### src/rtl/router_reset_ctrl.sv
// router_reset_ctrl: router reset sequencer with synchronized POR release, minimum hold and soft-reset handshake
module router_reset_ctrl #(
  parameter int SYNC_STAGES = 2,
  parameter int HOLD_CYCLES = 16,
  parameter int CNT_W = 8
) (
  input  logic             clk,
  input  logic             reset,
  input  logic             sw_rst_req,
  output logic             sw_rst_ack,
  output logic             router_reset,
  output logic             reset_done,
  output logic [CNT_W-1:0] sw_rst_count
);
  localparam int HW = HOLD_CYCLES > 1 ? $clog2(HOLD_CYCLES) : 1;
  typedef enum logic [2:0] {POR_SYNC, POR_HOLD, RUN, SW_HOLD, SW_ACK} state_t;
  state_t state, state_nxt;
  logic [SYNC_STAGES-1:0] sync, sync_nxt;
  logic [HW-1:0] cnt, cnt_nxt;
  logic hold_end;
  assign sync_nxt = {sync[SYNC_STAGES-2:0], 1'b1};
  assign hold_end = cnt == HW'(HOLD_CYCLES - 1);
  // Leave POR_SYNC on the edge that fills the last synchronizer stage
  always_comb begin
    state_nxt = state;
    cnt_nxt = '0;
    case (state)
      POR_SYNC: state_nxt = sync_nxt[SYNC_STAGES-1] ? POR_HOLD : POR_SYNC;
      POR_HOLD: begin
        cnt_nxt = cnt + 1'b1;
        state_nxt = hold_end ? RUN : POR_HOLD;
      end
      RUN:     state_nxt = sw_rst_req ? SW_HOLD : RUN;
      SW_HOLD: begin
        cnt_nxt = cnt + 1'b1;
        state_nxt = hold_end ? SW_ACK : SW_HOLD;
      end
      SW_ACK:  state_nxt = sw_rst_req ? SW_ACK : RUN;
      default: state_nxt = POR_SYNC;
    endcase
  end
  // Outputs are registered copies of the next-state decode
  always_ff @(posedge clk or posedge reset) begin
    if (reset) begin
      state <= POR_SYNC;
      sync <= '0;
      cnt <= '0;
      router_reset <= 1'b1;
      reset_done <= 1'b0;
      sw_rst_ack <= 1'b0;
      sw_rst_count <= '0;
    end else begin
      state <= state_nxt;
      sync <= sync_nxt;
      cnt <= cnt_nxt;
      router_reset <= state_nxt == POR_SYNC || state_nxt == POR_HOLD || state_nxt == SW_HOLD;
      reset_done <= state_nxt == RUN;
      sw_rst_ack <= state_nxt == SW_ACK;
      sw_rst_count <= (state == SW_HOLD && hold_end && !(&sw_rst_count)) ? sw_rst_count + 1'b1 : sw_rst_count;
    end
  end
endmodule

### config.mk
export PLATFORM = asap7
export DESIGN_NAME = router_reset_ctrl
export DESIGN_NICKNAME = d
export VERILOG_FILES = /design/src/rtl/router_reset_ctrl.sv
export SDC_FILE = /design/constraint.sdc
export NUM_CORES = 1
export LEC_CHECK = 0
export BUFFER_PORTS_ARGS = -buffer_cell BUFx2_ASAP7_75t_R
export CAP_MARGIN = 20
export CORE_MARGIN = 1
export CORE_UTILIZATION = 55
export CORNER = BC
export DETAILED_ROUTE_END_ITERATION = 10
export HOLD_SLACK_MARGIN = 3.0
export PLACE_DENSITY = 0.86
export SLEW_MARGIN = 30
export SYNTH_ARGS = -nofsm -noshare
export SYNTH_HDL_FRONTEND = slang
export SYNTH_SLANG_ARGS = --single-unit
### constraint.sdc
# times in ps, capacitances in fF
create_clock -name clk -period 270 [get_ports clk]
set_input_delay 0 -clock clk [delete_from_list [all_inputs] [get_ports clk]]
set_output_delay 0 -clock clk [all_outputs]
set_load 2 [all_outputs]
==> results of run 1 <==
[power by group]
group / switching [mW] / internal [mW]
logic: 0.0379 / 0.0485
registers: 0.0275 / 0.105
clock network: 0.0309 / 0.0317
total: 0.0963 / 0.185
[repair_timing]
action,in CTS,in global routing
setup buffers,0,0
hold buffers,4,0
hold endpoints to repair,20,0
[worst paths after layout]
path	startpoint	to	slack (ps)	cells past startpoint
setup reg to reg	cnt[0]	sw_rst_count[3]	66	4
hold / removal	sw_rst_req	state[0]	6	5
max in group asynchronous	reset	router_reset	213	4
setup / recovery	cnt[0]	sw_rst_count[3]	66	4
min in group asynchronous	reset	state[1]	13	4
hold reg to reg	sw_rst_count[4]	sw_rst_count[4]	47	2
[layer usage]
metal | vias up | wire length, µm
M1 | 327 | -
M2 | 464 | 65
M3 | 63 | 98
M4 | 13 | 24
M5 | 0 | 8
M6 | 0 | 0
M7 | - | 0
[Yosys cell counts, types with 2 or more instances]
master,count,area (µm²)
OR3x1,3,0.262
OR3x2,2,0.204
OR4x1,4,0.408
AND2x2,3,0.262
DFFASRHQNx1,18,6.82
NOR2x1,2,0.175
AO21x1,3,0.262
OA21x2,2,0.204
INVx1,15,0.656
OR5x1,3,0.350
OAI21x1,4,0.467
XNOR2x1,4,0.700
NAND2x1,3,0.262
AND3x1,5,0.437
[registers in the layout (all words and copies together), names as in the netlist]
signal / count
sync: 1
state: 3
reset_done: 1
cnt: 4
router_reset: 1
sw_rst_count: 8
[layout make-up]
cell class                 instances  area [µm²]  share of cell area [%]
clock buffer                       4       0.394                    2.44
timing repair buffer              17        1.24                    7.68
tap                               34       0.991                    6.14
sequential                        18        6.82                    42.3
tie                               19       0.831                    5.15
multi-input combinational         47        5.15                    31.9
inverter                          16       0.714                    4.43
[cells by family (layout without fill, tap and decap cells)]
kind of cell,Yosys count,count (layout),share of synthesized area [%]
flops,18,18,53.6
xor+xnor,5,5,6.76
other cells,1,19,0.344
buf+inv,16,37,5.61
simple gates,31,31,24.4
compound gates,11,11,9.28
[worst reg2reg max path: stages, from the launching register on]
cell and delay, ps:
DFFASRHQNx1 57, OR4x1 42, OR4x2 44, OR5x1 39, XNOR2x1 10
==> summary.txt, run 1 <==
max-cap violations -> 0
fin util -> 74.0%
Power, Total -> 0.281 mW
CP Launch Type -> register
number of global-route vias before repair -> 764
Setup Skew -> 2.81 ps
Primary FF master, synth -> DFFASRHQNx1
VDD IR-drop max -> 0.00818 V
CTS tree -> done
Final WS setup -> 66.0 ps
CP Cell Sequence -> OR4x1, OR4x2, OR5x1, XNOR2x1
DIE AREA -> 46.4 µm²
power density over the cells -> 17400 mW/mm²
grt M2 use -> 11.6%
Clock Latency Late Sink -> 33 ps
Clock Path Buffers -> 2
fmax -> 4900 MHz
# DRC -> 0
non-filler cells, final -> 155
synthesis warning total -> 1
status -> finished, final reports clean
Cells after Synth -> 82
Final ANT Viol Nets -> 0
Layout area overhead -> 26.8%
Synth cell types -> 25
register clock-pin slew on the reported worst setup and hold paths -> 21 ps
first-pass GRT wire length -> 315 µm
routed length per instance -> 1.26 µm
cts bufs inserted -> 3
Vias -> 867
Yosys reg bits -> 18
cell area after layout -> 16.1 µm²
vias per cell -> 5.59
GR peak layer -> M2
# IOs -> 14
Crit-path slowest cell -> DFFASRHQNx1
CTS root buf -> BUFx2
WS Path Type -> register to register
IO Port Bufs -> 13
core area -> 21.8 µm²
final hold violations -> 0
RSZ-0062 raised after global routing -> false
most common cell after layout, fill and taps aside -> BUFx2
Buf/Inv on CP -> 0
pin count of the biggest net entering global routing -> 19
area post-placement -> 15.5 µm²
M3 usage -> 11.5%
Rows -> 17
post-cts sizing count -> 0
dpl ws -> 70.6 ps
setup_tns -> 0 ps
# diodes -> 0
Worst EP arrival -> 225 ps
Mapped Area -> 12.7 µm²
Pre-antenna DRT Iters -> 2
number of DRC markers in iteration 0 -> 15
chip height -> 6.81 µm
placed cells -> 147
Critical Path End Type -> register
final setup vio count -> 0
routed wire length -> 196 µm
Syn Area/Cell -> 0.155 µm²
sequential cell area fraction in the yosys report -> 53.6%
required time of the worst setup path -> 291 ps
fill cell count -> 105
hpwl dp -> 150 µm
Tcrit/Tclk final -> 75.6%
Final Max Tran Viols -> 0
Sink Count -> 18
critical-path maximum fanout -> 6
gr ovfl total -> 0
cell family with most CP delay -> simple AND/OR/NAND/NOR gates
minimum clock period -> 204 ps
leakage -> 7.46 nW
Die W -> 6.81 µm
M4 GRT Util -> 2.29%
Slew HR -> 65.8%
All-Layer GR Usage -> 5.73%
Final nets -> 125
asr flop ratio synth -> 100%
Hold Crit Class -> input port to register
commonest non-fill, non-tap cells in the layout -> 20 x BUFx2, 19 x TIEHIx1, 18 x DFFASRHQNx1
share of layout cells above drive strength 1 -> 28.9%
max incr delay on CP -> 57 ps
Hold WS -> 6.13 ps
measured slew at the worst slew-check pin -> 109 ps
routability cong. -> 0.501
CTS H-tree depth -> 1
Initial Util -> 58.4%
(Power assumes the default switching activity.)
==> inputs of run 2 (changes only) <==
Clock period 270 ps to 206 ps, I/O delays scaled along.
==> run 2 against run 1 <==
  * Global-route usage is 0.48 points higher
  * Combinational power is 39% higher
  * Fmax rose by 4.8%
  * Flip-flop and latch count unchanged
  * Sequential share of layout area shrank 0.45 points
  * Count of clock-buffer cells in the layout did not move
  * Setup slack lost 55 ps
  * Die area did not move
  * Design area is 1.1% higher
  * Clock skew rose by 0.49 ps
  * Critical path depth stayed put
  * Sequential power grew 29%
==> summary.txt, run 2 (synthesis results as in run 1) <==
CTS root buf -> BUFx2 (unchanged)
Critical Path End Type -> register (unchanged)
minimum clock period -> 195 ps (was 204 ps)
RSZ-0062 raised after global routing -> false (unchanged)
Final Max Tran Viols -> 0 (unchanged)
# DRC -> 0 (unchanged)
Clock Path Buffers -> 2 (unchanged)
Initial Util -> 58.4% (unchanged)
final hold violations -> 0 (unchanged)
cts bufs inserted -> 3 (unchanged)
CTS tree -> done (unchanged)
critical-path maximum fanout -> 6 (unchanged)
first-pass GRT wire length -> 346 µm (was 315 µm)
max reg flops -> 8 (unchanged)
Sink Count -> 18 (unchanged)
Hold Crit Class -> input port to register (unchanged)
final setup vio count -> 0 (unchanged)
Layout area overhead -> 28.2% (was 26.8%)
internal power -> 0.246 mW (was 0.185 mW)
gr ovfl total -> 0 (unchanged)
non-filler cells, final -> 157 (was 155)
Final ANT Viol Nets -> 0 (unchanged)
power density over the cells -> 22800 mW/mm² (was 17400 mW/mm²)
vias per cell -> 5.63 (was 5.59)
Setup Buffers After CTS -> 0 (unchanged)
Crit-path slowest cell -> DFFASRHQNx1 (unchanged)
routed wire length -> 203 µm (was 196 µm)
Final WS setup -> 11.3 ps (was 66.0 ps)
Vias -> 884 (was 867)
register clock-pin slew on the reported worst setup and hold paths -> 23 ps (was 21 ps)
core area -> 21.8 µm² (unchanged)
# diodes -> 0 (unchanged)
cell family with most CP delay -> simple AND/OR/NAND/NOR gates (unchanged)
# IOs -> 14 (unchanged)
routed length per instance -> 1.29 µm (was 1.26 µm)
IO Port Bufs -> 13 (unchanged)
register share of total power -> 45.7% (was 47.1%)
combinational share of power -> 32.4% (was 30.7%)
DIE AREA -> 46.4 µm² (unchanged)
measured slew at the worst slew-check pin -> 109 ps (about the same)
hpwl dp -> 158 µm (was 150 µm)
CP Cell Sequence -> OR4x1, OR4x2, OR5x1, XNOR2x1 (unchanged)
fin util -> 74.8% (was 74.0%)
CP Launch Type -> register (unchanged)
Sw Pwr -> 0.126 mW (was 0.0963 mW)
Hold WS -> 5.44 ps (was 6.13 ps)
routability cong. -> 0.501 (about the same)
number of DRC markers in iteration 0 -> 21 (was 15)
placed cells -> 149 (was 147)
pin count of the biggest net entering global routing -> 19 (unchanged)
share of layout cells above drive strength 1 -> 30.1% (was 28.9%)
Reg with most FFs -> sw_rst_count (unchanged)
max incr delay on CP -> 57 ps (about the same)
Tcrit/Tclk final -> 94.5% (was 75.6%)
VDD IR-drop max -> 0.00881 V (was 0.00818 V)
switch share -> 33.8% (was 34.2%)
Setup Skew -> 3.29 ps (was 2.81 ps)
Rows -> 17 (unchanged)
Buf/Inv on CP -> 0 (unchanged)
Final nets -> 127 (was 125)
Pre-antenna DRT Iters -> 2 (unchanged)
biggest regs -> sw_rst_count (8), cnt (4), state (3) (unchanged)
Die W -> 6.81 µm (unchanged)
status -> finished, final reports clean (unchanged)
most common cell after layout, fill and taps aside -> BUFx2 (unchanged)
Slew HR -> 66.0% (was 65.8%)
fmax -> 5140 MHz (was 4900 MHz)
setup_tns -> 0 ps (unchanged)
commonest non-fill, non-tap cells in the layout -> 20 x BUFx2, 19 x TIEHIx1, 18 x DFFASRHQNx1 (unchanged)
WS Path Type -> register to register (unchanged)
Worst EP arrival -> 217 ps (was 225 ps)
leakage -> 7.73 nW (was 7.46 nW)
Clock Latency Late Sink -> 34 ps (was 33 ps)
clock power share -> 22.0% (was 22.2%)
required time of the worst setup path -> 229 ps (was 291 ps)
chip height -> 6.81 µm (unchanged)
max-cap violations -> 0 (unchanged)
CTS H-tree depth -> 1 (unchanged)
number of global-route vias before repair -> 847 (was 764)
All-Layer GR Usage -> 6.21% (was 5.73%)
dpl ws -> 14.2 ps (was 70.6 ps)
## run 2: cell count changes in the layout (fill, tap and decap cells not counted)
| cell | delta |
|---|---|
| BUFx3 | +2 |
## run 2: metrics by stage
step	instance area [µm²]	total power, mW
global route	16.3	0.384
CTS	16.3	0.373
finish	16.3	0.372
detailed placement	15.6	0.291
global placement	15.6	0.289
floorplan	13.5	0.268
## run 2: layout make-up
class / instances / area, µm²
Tap cell: 34 / 0.991
Sequential cell: 18 / 6.82
Tie cell: 19 / 0.831
Fill cell: 124 / 5.50
Clock buffer: 4 / 0.394
Inverter: 16 / 0.714
Timing Repair Buffer: 19 / 1.41
Multi-Input combinational cell: 47 / 5.15
## run 2: what timing repair did
item | 4_1_cts | 5_1_grt
hold buffers | 4 | 0
endpoints found under the hold margin | 20 | 0
resized for setup | 0 | 0
## run 2: path summary, 6_finish.rpt
| kind | start | to | slack [ps] | cells after the start |
|---|---|---|---|---|
| min in group asynchronous | reset | state[1] | 12 | 4 |
| worst max-delay path | cnt[0] | sw_rst_count[3] | 11 | 4 |
| worst min register to register | sync[0] | state[0] | 49 | 2 |
| max in group asynchronous | reset | router_reset | 149 | 4 |
| worst min-delay path | sw_rst_req | state[0] | 5 | 5 |
| worst max register to register | cnt[0] | sw_rst_count[3] | 11 | 4 |
## run 2: metal layers
layer | wire (µm) | share of wire [%] | track usage [%] | vias to the layer above
M7 | 0 | 0 | 0 | -
M6 | 0 | 0 | 0 | 0
M5 | 10 | 4.9 | 3.32 | 0
M4 | 16 | 7.9 | 2.00 | 15
M3 | 109 | 54 | 13.1 | 55
M2 | 66 | 33 | 12.1 | 483
M1 | - | - | - | 331
## run 2: worst reg2reg max path, delay by kind of cell (launching register included)
family,cells,stage delay [ps]
xor+xnor,1,10
flops,1,57
simple gates,3,117
## run 2: power groups by stage
stage / registers, mW / clock network [mW] / logic, mW
after floorplan: 0.172 / 0 / 0.0956
after global placement: 0.172 / 0 / 0.117
after detailed placement: 0.173 / 0 / 0.118
after CTS: 0.169 / 0.0832 / 0.120
after global routing: 0.172 / 0.0861 / 0.126
final: 0.170 / 0.0816 / 0.120
